$ cat config.mk
export PLATFORM = asap7
export DESIGN_NAME = rr_grant_fsm
export DESIGN_NICKNAME = d
export VERILOG_FILES = /design/src/rtl/rr_grant_fsm.sv
export SDC_FILE = /design/constraint.sdc
export NUM_CORES = 1
export LEC_CHECK = 0
export ABC_AREA = 1
export BUFFER_PORTS_ARGS = -buffer_cell BUFx2_ASAP7_75t_R
export CORE_AREA = 1 1 7.4 7.6
export CORNER = BC
export CTS_BUF_LIST = BUFx2_ASAP7_75t_R BUFx4_ASAP7_75t_R BUFx8_ASAP7_75t_R
export CTS_CLUSTER_DIAMETER = 30
export DETAILED_ROUTE_END_ITERATION = 8
export DIE_AREA = 0 0 8.4 8.6
export GPL_ROUTABILITY_DRIVEN = 0
export PLACE_DENSITY = 0.6
export SYNTH_ARGS = -nofsm -noshare
export SYNTH_HDL_FRONTEND = slang
export SYNTH_SLANG_ARGS = --single-unit
$ cat constraint.sdc
# times in ps, capacitances in fF
create_clock -name clk -period 210 [get_ports clk]
set_input_delay 10.5 -clock clk [delete_from_list [all_inputs] [get_ports clk]]
set_output_delay 10.5 -clock clk [all_outputs]
set_load 1 [all_outputs]
$ cat src/rtl/rr_grant_fsm.sv
// rr_grant_fsm: Moore round-robin arbiter with a one-cycle idle gap between
// owners and a per-grant hold limit that forces rotation.
module rr_grant_fsm #(
    parameter int N        = 4,
    parameter int MAX_HOLD = 8
) (
    input  logic                 clk,
    input  logic                 rst,
    input  logic [N-1:0]         req,
    output logic [N-1:0]         gnt,
    output logic [$clog2(N)-1:0] gnt_id,
    output logic                 busy,
    output logic                 timeout
);

    localparam int IDW = $clog2(N);
    localparam int HW  = $clog2(MAX_HOLD + 1);

    localparam logic [1:0] ST_IDLE  = 2'd0;
    localparam logic [1:0] ST_GRANT = 2'd1;
    localparam logic [1:0] ST_GAP   = 2'd2;

    logic [1:0]     r_state;
    logic [IDW-1:0] r_ptr;
    logic [HW-1:0]  r_hold_cnt;
    logic [IDW-1:0] r_owner;
    logic [N-1:0]   r_gnt;
    logic [IDW-1:0] r_gnt_id;
    logic           r_busy;
    logic           r_timeout;

    logic [IDW-1:0] w_winner;
    logic [IDW:0]   w_scan;
    logic [IDW-1:0] w_next_ptr;
    logic [IDW:0]   w_owner_inc;
    logic           w_any_req;
    logic           w_owner_req;
    logic           w_hold_max;

    assign w_any_req   = |req;
    assign w_owner_req = req[r_owner];
    assign w_hold_max  = (r_hold_cnt == HW'(MAX_HOLD - 1));

    // Rotating first-set-bit search starting at r_ptr; scanning offsets from
    // high to low lets the smallest offset overwrite and win.
    always_comb begin
        // NOTE: every variable gets a default before the loop so no path leaves
        // it unassigned, which would otherwise infer a latch.
        w_winner = '0;
        w_scan   = '0;
        for (int i = N - 1; i >= 0; i--) begin
            w_scan = {1'b0, r_ptr} + (IDW + 1)'(i);
            if (w_scan >= (IDW + 1)'(N)) begin
                w_scan = w_scan - (IDW + 1)'(N);
            end
            if (req[w_scan[IDW-1:0]]) begin
                w_winner = w_scan[IDW-1:0];
            end
        end
    end

    // Pointer value one past the current owner, wrapping at N.
    always_comb begin
        w_owner_inc = {1'b0, r_owner} + 1'b1;
        if (w_owner_inc == (IDW + 1)'(N)) begin
            w_next_ptr = '0;
        end else begin
            w_next_ptr = w_owner_inc[IDW-1:0];
        end
    end

    // State, rotation bookkeeping and registered outputs, all with sync reset.
    always_ff @(posedge clk) begin
        // NOTE: non-blocking assignments so every register samples the values
        // from before this edge, independent of statement order.
        if (!rst) begin
            r_state    <= ST_IDLE;
            r_ptr      <= '0;
            r_hold_cnt <= '0;
            r_owner    <= '0;
            r_gnt      <= '0;
            r_gnt_id   <= '0;
            r_busy     <= 1'b0;
            r_timeout  <= 1'b0;
        end else begin
            case (r_state)
                ST_IDLE, ST_GAP: begin
                    r_timeout <= 1'b0;
                    if (w_any_req) begin
                        r_state    <= ST_GRANT;
                        r_owner    <= w_winner;
                        r_hold_cnt <= '0;
                        r_gnt      <= N'(1) << w_winner;
                        r_gnt_id   <= w_winner;
                        r_busy     <= 1'b1;
                    end else begin
                        r_state <= ST_IDLE;
                    end
                end
                ST_GRANT: begin
                    if (!w_owner_req || w_hold_max) begin
                        // Voluntary release takes priority; only a still-held
                        // grant that hit the limit flags a timeout.
                        r_state   <= ST_GAP;
                        r_ptr     <= w_next_ptr;
                        r_gnt     <= '0;
                        r_busy    <= 1'b0;
                        r_timeout <= w_owner_req;
                    end else begin
                        r_hold_cnt <= r_hold_cnt + 1'b1;
                    end
                end
                default: begin
                    r_state   <= ST_IDLE;
                    r_gnt     <= '0;
                    r_busy    <= 1'b0;
                    r_timeout <= 1'b0;
                end
            endcase
        end
    end

    assign gnt     = r_gnt;
    assign gnt_id  = r_gnt_id;
    assign busy    = r_busy;
    assign timeout = r_timeout;

endmodule

# ---- Word-level counts from Yosys, hierarchy flattened
# Index checks and enable logic that the tools add are counted.
dict set report totals {
  ff_bits 16
  elab_cells 75
  inputBits 6
  output_inout_bits 8
}
dict set report classes {
  mux 31
  n_eq_ne 7
  n_reduce_logical 11
  n_addsub 9
  order_cmp 9
  n_shift 1
}
# cell n
set ops {}
lappend ops {{2-bit two-way mux} 10}
lappend ops {{4-bit two-way mux} 4}
lappend ops {{4-bit one-hot mux with 2 select lines} 2}
lappend ops {{2-bit by 3-bit < comparator with 1-bit output, second input constant} 5}
lappend ops {{1-bit binary-select mux with 2-bit select} 5}
lappend ops {{3-bit >= comparator, second input constant} 3}
lappend ops {{1-bit two-way mux} 8}
lappend ops {{2-bit AND reduction} 4}
lappend ops {{2-bit by 1-bit subtractor with 2-bit output, second input constant} 4}
lappend ops {{2-bit by 1-bit adder with 3-bit output, second input constant} 2}
lappend ops {{2-bit by 2-bit adder with 3-bit output, second input constant} 2}
lappend ops {{2-bit inequality test, second input constant} 3}
lappend ops {{4-bit by 1-bit adder with 4-bit output, second input constant} 1}
lappend ops {{4-bit by 3-bit == test with 1-bit output, second input constant} 1}
lappend ops {{2-bit one-hot mux with 2 select lines} 1}
lappend ops {{4-bit OR reduction} 1}
lappend ops {{1-bit by 2-bit << shifter with 4-bit output, first input constant} 1}
lappend ops {{3-bit == test, second input constant} 1}
lappend ops {{2-bit by 3-bit >= comparator with 1-bit output, second input constant} 1}
lappend ops {{3-bit AND reduction} 1}
lappend ops {{2-bit by 1-bit == test with 1-bit output, second input constant} 1}
lappend ops {{2-bit == test, second input constant} 1}
lappend ops {{2-bit logical NOT} 1}
lappend ops {{1-bit one-hot mux with 2 select lines} 1}
lappend ops {{4 further kinds} 4}

# ---- Longest topological paths before layout
# Gate-level depths: netlist (run 1).
dict set report logic_depth {
  depth_word 12
  ltp_mapped 10
}

# ---- Worst setup path before layout (run 1)
# No wires, ideal clock.
dict set report synth_timing {
  path_type {register -> register}
  from {register r_ptr[0]}
  to {register r_gnt_id[0], in the netlist gnt_id[0]}
  slack_ps 22.4
  period_less_slack_ps 187.6
  n_path_buf 0
  path_stages_with_launch 10
  t_arrival_ps 172.5
  cell_sequence {DFFHQNx1 -> INVx4 -> NAND2x2 -> AOI21x1 -> INVx2 -> NAND2x1 -> AOI21x1 -> NAND2x1 -> AOI21x1 -> OA21x2}
}
dict set report synth_via {
  elab_chain_cells 9
  elab_cells_between_ends 27
  cone_classes {7 x add/sub; 4 x order compare; 16 x mux}
}
# element line
set synth_rtl {}
lappend synth_rtl {{start, declared} 24} ;# logic [IDW-1:0] r_ptr;
lappend synth_rtl {{start signal, assigned} 105} ;# r_ptr <= w_next_ptr;
lappend synth_rtl {{2-bit by 2-bit adder with 3-bit output} 52} ;# w_scan = {1'b0, r_ptr} + (IDW + 1)'(i);
lappend synth_rtl {{3-bit >= comparator / 2-bit by 1-bit subtractor with 2-bit output (equally long branches)} {53, 54}}
lappend synth_rtl {{2-bit two-way mux} 53} ;# if (w_scan >= (IDW + 1)'(N)) begin
lappend synth_rtl {{1-bit binary-select mux with 2-bit select} 56} ;# if (req[w_scan[IDW-1:0]]) begin
lappend synth_rtl {{1-bit two-way mux (implied by the code)} 56}
lappend synth_rtl {{2-bit two-way mux (3 in a row)} 56}
lappend synth_rtl {{2-bit two-way mux *} 56}
lappend synth_rtl {{end signal, assigned} 94} ;# r_gnt_id <= w_winner;
lappend synth_rtl {{end, declared} 28} ;# logic [IDW-1:0] r_gnt_id;
# Mark *: on every way between the ends. The rest lies on a longest branch, timed or not. The select of a mux whose other input is x is not followed.
# A chain may end at the register's enable or synchronous reset.

# ---- Worst setup path in the final report (run 1)
dict set report layout_timing {
  from {register r_ptr[0]}
  to {register r_gnt[3], in the netlist gnt[3]}
}
dict set report layout_via {
  elab_chain_cells 12
  elab_cells_between_ends 30
  cone_classes {7 x add/sub; 4 x order compare; 1 x shift; 18 x mux}
}
# element line
set layout_rtl {}
lappend layout_rtl {{2-bit by 2-bit adder with 3-bit output} 52}
lappend layout_rtl {{3-bit >= comparator / 2-bit by 1-bit subtractor with 2-bit output (equally long branches)} {53, 54}}
lappend layout_rtl {{2-bit two-way mux} 53}
lappend layout_rtl {{1-bit binary-select mux with 2-bit select} 56}
lappend layout_rtl {{1-bit two-way mux (implied by the code)} 56}
lappend layout_rtl {{2-bit two-way mux (3 in a row)} 56}
lappend layout_rtl {{2-bit two-way mux *} 56}
lappend layout_rtl {{1-bit by 2-bit << shifter with 4-bit output *} 93} ;# r_gnt <= N'(1) << w_winner;
lappend layout_rtl {{4-bit two-way mux *} 89} ;# if (w_any_req) begin
lappend layout_rtl {{4-bit one-hot mux with 2 select lines *} 86} ;# case (r_state)
lappend layout_rtl {{end signal, assigned} 93}
lappend layout_rtl {{end, declared} 27} ;# logic [N-1:0] r_gnt;
# Marks and branches as above.

==> results of run 1 <==
## kinds of logic (layout without fill, tap and decap cells)
group / after synthesis / after routing / synth area share
AND/OR/NAND/NOR: 60 / 60 / 0.347
buffers and inverters: 31 / 48 / 0.111
AO/OA/AOI/OAI: 37 / 37 / 0.238
XOR/XNOR: 4 / 4 / 0.0382
flip-flops: 16 / 16 / 0.266
## critical path, cell delays in order (launching register included)
cell      delay (ps)
DFFHQNx1          41
BUFx6f            22
INVx4             13
NAND2x1           17
NAND2x2           11
NOR2x2            10
NOR2x1             9
AOI21x1           17
NOR2x2            12
INVx2             10
NAND2x1            8
AOI21x1            9
## stage by stage
step	setup slack [ps]	hold slack, ps	utilization	instance area, sq um
5_1_grt	4.88	8.67	0.486	20.1
4_1_cts	13.1	8.67	0.486	20.1
3_5_place_dp	18.4	34.3	0.475	19.6
2_1_floorplan	22.4	30.6	-	17.6
3_3_place_gp	18.9	34.4	0.475	19.6
6_report	12.2	9.27	0.486	20.1
## synth_stat cells
cell and n:
NAND2x1 27, INVx1 19, AOI21x1 17, DFFHQNx1 16, NOR2x1 14, INVx2 7, OAI21x1 7, NAND2x2 6
AO21x1 5, AND2x2 4, OA21x2 4, NAND3x1 3, OA211x2 3, BUFx6f 2, NOR2x2 2, NOR3x1 2
XOR2x2 2, AND4x1 1, AOI211x1 1, BUFx12f 1, BUFx2 1, INVx4 1, OR2x2 1, XNOR2x1 1
XOR2x1 1
## report_power, final
part	internal [W]	switching, W	leakage (nW)	total, W
Combinational	0.0000779	0.000125	9.04	0.000203
Clock	0.0000407	0.0000386	0.283	0.0000793
Sequential	0.000135	0.0000108	2.60	0.000146
## registers in the layout, indices dropped and copies added, names as in the netlist
name	count
r_state	2
busy	1
timeout	1
r_ptr	2
gnt	4
r_hold_cnt	4
gnt_id	2
## worst paths after layout
check	to	from	slack, ps	cells past startpoint
min reg2reg	r_hold_cnt[3]$_SDFFE_PN0P_	r_hold_cnt[3]$_SDFFE_PN0P_	38	1
max	gnt[3]$_SDFFE_PN0P_	r_ptr[0]$_SDFFE_PN0P_	12	11
min	gnt_id[0]$_SDFFE_PN0P_	rst	9	3
max reg2reg	gnt[3]$_SDFFE_PN0P_	r_ptr[0]$_SDFFE_PN0P_	12	11
## layer usage
metal	vias up	track usage	wire [microns]
M7	-	0	0
M6	0	0	0
M5	0	0.0129	5
M4	7	0.0213	20
M3	35	0.0925	125
M2	629	0.124	120
M1	491	-	-
## what timing repair did
item / in CTS / in global routing
endpoints found under the setup margin: 0 / 0
hold endpoints to repair: 4 / 0
resized for setup: 0 / 0
hold buffers: 1 / 0
## final cells by class
cell class | instances | area, sq um | area share
clock buffers | 4 | 0.394 | 0.0196
inverters | 27 | 1.33 | 0.0661
multi-input cells | 101 | 10.9 | 0.545
flip-flops and latches | 16 | 4.67 | 0.233
well taps | 48 | 1.40 | 0.0698
repair buffers | 17 | 1.34 | 0.0669
==> impl_results.md, run 1 <==
- Area Overhead vs Synth: 14.3%
- Grt ovf: 0
- Clock Pin Slew Worst Setup and Hold Paths: 23 ps
- Final WL: 270 microns
- Number of setup buffers added after CTS: 0
- Max rail drop VDD: 3140 uV
- Setup TNS: 0 ps
- Final slew viol count: 0
- Fin crit share: 0.942
- Status: complete, no violations
- Synth unique cells: 25
- Placed insts: 208
- Ys Warns: 1
- H-tree levels: 1
- Worst Skew: 3.17 ps
- Slew headroom: 0.787
- Post-DP HPWL: 222 microns
- Fillers: 235
- Post-synth design cell area: 17.6 sq um
- Commonest non-fill, non-tap cell in the layout: NAND2x1
- Layout Cells excl Fill: 213
- Syn Nets: 154
- ANT nets after route: 0
- Port Buffer Count: 13
- Vias in the first global route: 1,159
- CP Class: flop to flop
- Worst setup SP type: flop
- Core Region: 41.3 sq um
- Total number of vias: 1,162
- Cell Rows: 24
- Die ar.: 72.2 sq um
- Total CTS buffers: 3
- Dominant cell type by area after synthesis: DFFHQNx1
- WL/cell: 1.27 microns
- CP endpoint kind: flop
- Die Ht: 8.60 microns
- Share of cells above drive strength 1: 0.309
- Synth Register Bits: 16
- HP Class: primary input to flop
- Hold Violations, Final: 0
- Top-area cell type share of the netlist area: 0.266
- Cells after Synth: 148
- DRC: 0
- Crit-path max FO: 13
- Syn Area/Cell: 0.119 sq um
- Gr usage total: 0.0513
- MaxCap Viol Count: 0
- Unrepaired setup endpoints after global routing: no
- TritonCTS clock tree: built
- First-pass GRT wire length: 489 microns
- Tot Pwr: 0.000428 W
- Die width: 8.40 microns
- Slew at the pin closest to its max-slew limit: 68.0 ps
- Drt via density: 5.46
- Largest cells by area after synthesis: DFFHQNx1 (27%), NAND2x1 (13%), AOI21x1 (11%)
- CP required: 230 ps
- Initial DRC count: 20
- Initial Utilization: 0.425
- Final setup fails: 0
- N_diodes: 0
- # clock sinks: 16
- Worst-Skew Late Latency: 33 ps
- Critical path arrival: 218 ps
- Clock root buffer: BUFx2
- IO Pins: 14
- Fmax: 5050 MHz
- Static leakage: 11.9 nW
- Clock period minus worst slack: 198 ps
- Nets@finish: 172
- Pwr dens: 21,300 mW/mm^2
- CTS max path bufs: 2
- Pre-antenna DRT Iters: 2
- Sequential area share after synthesis: 0.266
- Most frequent cells in the layout: NAND2x1 (27), INVx1 (19), AOI21x1 (17), BUFx2 (17), DFFHQNx1 (16)
- Largest net degree at the start of global routing: 14
Note: power is estimated with default switching activity, not from simulation.
==> run 2, diff against run 1 <==
--- a/config.mk
+++ b/config.mk
@@ -7,14 +7,14 @@
 export LEC_CHECK = 0
 export ABC_AREA = 1
 export BUFFER_PORTS_ARGS = -buffer_cell BUFx2_ASAP7_75t_R
-export CORE_AREA = 1 1 7.4 7.6
+export CORE_AREA = 1 1 9.5 9.7
 export CORNER = BC
 export CTS_BUF_LIST = BUFx2_ASAP7_75t_R BUFx4_ASAP7_75t_R BUFx8_ASAP7_75t_R
 export CTS_CLUSTER_DIAMETER = 30
 export DETAILED_ROUTE_END_ITERATION = 8
-export DIE_AREA = 0 0 8.4 8.6
+export DIE_AREA = 0 0 10.5 10.7
 export GPL_ROUTABILITY_DRIVEN = 0
-export PLACE_DENSITY = 0.6
+export PLACE_DENSITY = 0.38
 export SYNTH_ARGS = -nofsm -noshare
 export SYNTH_HDL_FRONTEND = slang
 export SYNTH_SLANG_ARGS = --single-unit
==> constraint.sdc (replaced) <==
# times in ps, capacitances in fF
create_clock -name clk -period 235 [get_ports clk]
set_input_delay 11.75 -clock clk [delete_from_list [all_inputs] [get_ports clk]]
set_output_delay 11.75 -clock clk [all_outputs]
set_load 1 [all_outputs]
==> impl_results.md, run 2 (synthesis gave the netlist of run 1 again) <==
- Static leakage: 11.8 nW (-1.1%)
- Endpoint, Worst Hold: gnt_id[0]$_SDFFE_PN0P_
- Largest net degree at the start of global routing: 10 (-4)
- Setup slack, reg-to-reg: 34 ps (+22 ps)
- Crit-path max FO: 6 (-7)
- Die Ht: 10.7 microns (+24%)
- Hold Violations, Final: 1 (+1)
- Area Overhead vs Synth: 15.9%
- Share of cells above drive strength 1: 0.305 (-0.00421)
- Slew at the pin closest to its max-slew limit: 65.3 ps (-2.75 ps)
- Pwr dens: 18,800 mW/mm^2 (-12%)
- First-pass GRT wire length: 510 microns (+4.3%)
- ANT nets after route: 0 (unchanged)
- CTS resizes: 0 (unchanged)
- Placed insts: 222 (+6.7%)
- Clock root buffer: BUFx2
- Worst R2R Start: r_ptr[0]$_SDFFE_PN0P_
- Post-DP HPWL: 252 microns (+14%)
- Final WL: 300 microns (+11%)
- CP required: 256 ps (+26 ps)
- Worst hold start: rst
- Fmax: 4990 MHz (-1.4%)
- H-tree levels: 1 (unchanged)
- Initial Utilization: 0.249 (-0.176)
- IO Pins: 14 (unchanged)
- Final setup fails: 0 (unchanged)
- Setup TNS: 0 ps (unchanged)
- Die width: 10.5 microns (+25%)
- Worst Skew: 2.58 ps (-0.591 ps)
- Worst-Skew Late Latency: 33 ps (about the same)
- Cell Rows: 31 (+29%)
- HP Class: primary input to flop
- Layout Cells excl Fill: 226 (+6.1%)
- Port Buffer Count: 13 (unchanged)
- Max rail drop VDD: 3810 uV (+22%)
- Failing checks: hold timing
- Grt ovf: 0 (unchanged)
- TritonCTS clock tree: built
- Post-Place Cell Area: 19.9 sq um (+1.8%)
- Total CTS buffers: 3 (unchanged)
- Multi-input logic area: 10.9 sq um (unchanged)
- Nets@finish: 171 (-0.58%)
- Slew headroom: 0.796 (+0.00858)
- WHS: -0.0354 ps (-9.30 ps)
- CTS max path bufs: 2 (unchanged)
- CP Class: flop to flop
- WL/cell: 1.33 microns (+4.7%)
- Core Region: 70.5 sq um (+71%)
- DRC: 0 (unchanged)
- FF-to-FF path depth: 10 (-1)
- Commonest non-fill, non-tap cell in the layout: NAND2x1
- Tot Pwr: 0.000382 W (-11%)
- Worst setup SP type: flop
- CP endpoint kind: flop
- Clock Pin Slew Worst Setup and Hold Paths: 22 ps (about the same)
- Final slew viol count: 0 (unchanged)
- # clock sinks: 16 (unchanged)
- Initial DRC count: 11 (-45%)
- Worst hold stages: 2 (-1)
- Critical Path, Cell by Cell: BUFx3, NAND2x2, NAND2x2, NOR2x2, NOR2x1, AOI21x1, NOR2x2, INVx2, NAND2x1, AOI21x1
- Cell area after layout: 20.3 sq um (+1.4%)
- Gr usage total: 0.0354 (-0.0160)
- Worst r2r dst: gnt[3]$_SDFFE_PN0P_
- N_diodes: 0 (unchanged)
- Fillers: 358 (+52%)
- Total number of vias: 1,111 (-4.4%)
- Die ar.: 112 sq um (+56%)
- Most frequent cells in the layout: NAND2x1 (27), INVx1 (19), AOI21x1 (17)
- MaxCap Viol Count: 0 (unchanged)
- Clock period minus worst slack: 201 ps (+2.76 ps)
- Fin crit share: 0.854 (-0.0885)
- Status: finished, violations left
- Unrepaired setup endpoints after global routing: no
- CP max stage delay: 57 ps (+15 ps)
- Hold bufs inserted after CTS: 0 (-1)
- Drt via density: 4.92 (-9.9%)
- Vias in the first global route: 1,157 (-0.17%)
- Critical path arrival: 221 ps (+4 ps)
- Pre-antenna DRT Iters: 2 (unchanged)
- Number of setup buffers added after CTS: 0 (unchanged)
- Slowest cell on the critical path: DFFHQNx1
- FF+latch area: 4.67 sq um (unchanged)
==> run 2: final cells by class <==
cell class / instances / share of cell area
clock buffer: 4 / 0.0194
inverter: 27 / 0.0652
multi-input combinational: 101 / 0.538
sequential: 16 / 0.229
tap: 62 / 0.0889
timing repair buffer: 16 / 0.0595
==> run 2: worst max-delay path by stage <==
stage	startpoint	endpoint	depth (start not counted)
2_1_floorplan	r_ptr[0]$_SDFFE_PN0P_	gnt_id[0]$_SDFFE_PN0P_	9
3_3_place_gp	r_ptr[0]$_SDFFE_PN0P_	gnt_id[1]$_SDFFE_PN0P_	9
3_5_place_dp	r_ptr[0]$_SDFFE_PN0P_	gnt_id[1]$_SDFFE_PN0P_	9
4_1_cts	r_ptr[0]$_SDFFE_PN0P_	gnt[3]$_SDFFE_PN0P_	10
5_1_grt	r_ptr[0]$_SDFFE_PN0P_	gnt[3]$_SDFFE_PN0P_	10
6_report	r_ptr[0]$_SDFFE_PN0P_	gnt[3]$_SDFFE_PN0P_	10
==> run 2: through the flow <==
step	setup WS [ps]	util
4_1_cts	32.0	0.288
2_1_floorplan	47.4	-
5_1_grt	24.0	0.288
3_5_place_dp	37.7	0.283
3_3_place_gp	38.5	0.283
6_report	34.4	0.288
==> run 2: critical path, delay by kind of cell, from the launching register on <==
family	cells	cell delay, ps
compound gates	2	27
flops	1	57
simple gates	6	62
buf+inv	2	40
==> run 2: metal layers <==
metal	global-route usage	wire, microns
M6	0	0
M3	0.0715	147
M2	0.0760	130
M4	0.0101	12
M7	0	0
M5	0.0138	9
==> run 2: where the power goes <==
group / internal, W / switching [W]
Sequential: 0.000121 / 0.0000115
Combinational: 0.0000688 / 0.000110
Clock: 0.0000364 / 0.0000346
==> run 3, diff against run 2 <==
--- a/config.mk
+++ b/config.mk
@@ -5,14 +5,15 @@
 export SDC_FILE = /design/constraint.sdc
 export NUM_CORES = 1
 export LEC_CHECK = 0
-export ABC_AREA = 1
+export ABC_AREA = 0
 export BUFFER_PORTS_ARGS = -buffer_cell BUFx2_ASAP7_75t_R
-export CORE_AREA = 1 1 9.5 9.7
+export CORE_AREA = 1 1 8.5 8.7
 export CORNER = BC
 export CTS_BUF_LIST = BUFx2_ASAP7_75t_R BUFx4_ASAP7_75t_R BUFx8_ASAP7_75t_R
 export CTS_CLUSTER_DIAMETER = 30
+export CTS_CLUSTER_SIZE = 20
 export DETAILED_ROUTE_END_ITERATION = 8
-export DIE_AREA = 0 0 10.5 10.7
+export DIE_AREA = 0 0 9.5 9.7
 export GPL_ROUTABILITY_DRIVEN = 0
 export PLACE_DENSITY = 0.38
 export SYNTH_ARGS = -nofsm -noshare
==> impl_results.md, run 3 <==
- Critical path arrival: 209 ps (-12 ps)
- IO Pins: 14 (unchanged)
- Max rail drop VDD: 2220 uV (-42%)
- Largest cells by area after synthesis: DFFHQNx1 (35%), OA211x2 (8.8%), INVx1 (5.6%)
- Unrepaired setup endpoints after global routing: no
- Core Region: 56.3 sq um (-20%)
- Worst path bufs/invs: 0 (-2)
- CTS resizes: 0 (unchanged)
- Synth unique cells: 28 (+12%)
- Post-synth design cell area: 13.3 sq um (-24%)
- N_diodes: 0 (unchanged)
- CTS max path bufs: 2 (unchanged)
- M4 routed WL: 17 microns (+42%)
- HP Class: primary input to flop
- Critical Path, Cell by Cell: NOR3x1, AND2x2, OR3x1, OAI21x1, AO33x2
- Gr usage total: 0.0377 (+0.00239)
- Worst setup SP type: flop
- Hold Violations, Final: 0 (-1)
- Post-synth top cells: INVx1 (17), DFFHQNx1 (16), OA211x2 (10)
- DRC: 0 (unchanged)
- Main synth FF type: DFFHQNx1
- Status: complete, no violations
- Slew headroom: 0.865 (+0.0694)
- Die width: 9.50 microns (-9.5%)
- Clock period minus worst slack: 181 ps (-20.0 ps)
- Clock Pin Slew Worst Setup and Hold Paths: 23 ps (about the same)
- CP Class: flop to flop
- Largest net degree at the start of global routing: 19 (+9)
- Final WL: 269 microns (-10%)
- CP max stage delay: 56 ps (about the same)
- Pre-antenna DRT Iters: 3 (+1)
- Die Ht: 9.70 microns (-9.3%)
- Hold bufs inserted after CTS: 0 (unchanged)
- Most frequent cells in the layout: INVx1 (17), DFFHQNx1 (16), BUFx2 (16)
- Clock root buffer: BUFx2
- CP required: 263 ps (+7 ps)
- Final setup fails: 0 (unchanged)
- Fillers: 271 (-24%)
- TritonCTS clock tree: built
- Vias in the first global route: 968 (-16%)
- Top-area cell type share of the netlist area: 0.350 (+0.0843)
- Worst-Skew Late Latency: 33 ps (about the same)
- DRT M2 WL: 105 microns (-19%)
- Commonest non-fill, non-tap cell in the layout: INVx1
- # clock sinks: 16 (unchanged)
- Total number of vias: 976 (-12%)
- Layout Cells excl Fill: 175 (-23%)
- Total CTS buffers: 3 (unchanged)
- Nets@finish: 126 (-26%)
- Share of cells above drive strength 1: 0.403 (+0.0985)
- Grt ovf: 0 (unchanged)
- Area Overhead vs Synth: 19.0%
- Number of setup buffers added after CTS: 0 (unchanged)
- Count leader, synth: INVx1
- Pwr dens: 17,000 mW/mm^2 (-9.3%)
- Final slew viol count: 0 (unchanged)
- WL/cell: 1.54 microns (+16%)
- Port Buffer Count: 13 (unchanged)
- WHS: 6.03 ps (+6.07 ps)
- CP top delay family: simple AND/OR/NAND/NOR gates
- Static leakage: 8.79 nW (-25%)
- CP endpoint kind: flop
- Post-DP HPWL: 213 microns (-16%)
- Syn Nets: 112 (-27%)
- Syn Area/Cell: 0.126 sq um (+6.0%)
- Slowest cell on the critical path: DFFHQNx1
- MaxCap Viol Count: 0 (unchanged)
- Fin crit share: 0.769 (-0.0849)
- Placed insts: 171 (-23%)
- Setup TNS: 0 ps (unchanged)
- Synth Register Bits: 16 (unchanged)
- Worst Skew: 2.74 ps (+0.165 ps)
- Drt via density: 5.58 (+13%)
- Sequential area share after synthesis: 0.350 (+0.0843)
- H-tree levels: 1 (unchanged)
- Ys Warns: 1 (unchanged)
- ANT nets after route: 0 (unchanged)
- Initial DRC count: 6 (-5)
- Initial Utilization: 0.237 (-0.0124)
- WL M3: 137 microns (-6.8%)
- Dominant cell type by area after synthesis: DFFHQNx1
- Slew at the pin closest to its max-slew limit: 43.1 ps (-22.2 ps)
- Crit-path max FO: 5 (-1)
- Fmax: 5540 MHz (+11%)
- Die ar.: 92.2 sq um (-18%)
- Cell Rows: 28 (-9.7%)
- First-pass GRT wire length: 437 microns (-14%)
- Ys async rst share: 0 (unchanged)
- Cells after Synth: 106 (-28%)
==> run 3: changes by cell type in the layout (fill, tap and decap cells not counted), moves of 4 or more <==
cell | previous run | this run
INVx2 | 7 | 0
NAND2x2 | 6 | 0
NOR2x1 | 14 | 7
OA211x2 | 3 | 10
AOI21x1 | 17 | 1
NAND2x1 | 27 | 8
OAI21x1 | 7 | 3
==> run 3: worst paths after layout <==
kind | cells past startpoint | endpoint | slack, ps | from
hold / removal | 2 | r_hold_cnt[2]$_SDFFE_PN0P_ | 6 | rst
hold reg to reg | 1 | timeout$_SDFFE_PN0P_ | 41 | timeout$_SDFFE_PN0P_
setup / recovery | 5 | gnt[1]$_SDFFE_PN0P_ | 54 | r_hold_cnt[0]$_SDFFE_PN0P_
setup reg to reg | 5 | gnt[1]$_SDFFE_PN0P_ | 54 | r_hold_cnt[0]$_SDFFE_PN0P_
==> run 3: power breakdown <==
part | internal [W] | leakage, nW | switching (W)
Combinational | 0.0000369 | 5.90 | 0.0000391
Sequential | 0.000115 | 2.60 | 0.00000841
Clock | 0.0000364 | 0.283 | 0.0000345
Total | 0.000188 | 8.79 | 0.0000820
==> run 3: cells by family (layout without fill, tap and decap cells) <==
logic type / after synthesis / after routing / synth area share
buffers and inverters: 23 / 36 / 0.102
xor gates and xnor gates: 1 / 1 / 0.0120
AOI/OAI and AO/OA: 35 / 35 / 0.317
DFF: 16 / 16 / 0.350
and+or+nand+nor: 31 / 31 / 0.219
==> run 3: worst reg2reg max path, delay by kind of cell, from the launching register on <==
| kind | cells | stage delay [ps] |
|---|---|---|
| and+or+nand+nor | 3 | 78 |
| AOI/OAI and AO/OA | 2 | 42 |
| DFF | 1 | 56 |
==> run 3: metrics by stage <==
stage,util,setup WS [ps],power [W],area (sq um)
5_1_grt,0.282,49.9,0.000280,15.9
3_3_place_gp,0.275,51.8,0.000204,15.5
2_1_floorplan,-,57.6,0.000192,13.3
3_5_place_dp,0.275,50.3,0.000204,15.5
4_1_cts,0.282,54.3,0.000273,15.9
6_report,0.282,54.4,0.000270,15.9
==> run 3: metal layers <==
metal	global-route usage	part of all wire	up-vias
M1	-	-	395
M2	0.0776	0.39	537
M3	0.0757	0.51	33
M4	0.0144	0.063	11
M5	0.0157	0.033	0
M6	0	0	0
M7	0	0	-
==> run 3: final cells by class <==
type                            instances  area, sq um  area share
Inverter                               18        0.831      0.0524
Sequential cell                        16         4.67       0.294
Timing Repair Buffer                   14         1.04      0.0653
Multi-Input combinational cell         67         7.30       0.460
Tap cell                               56         1.63       0.103
Clock buffer                            4        0.394      0.0248
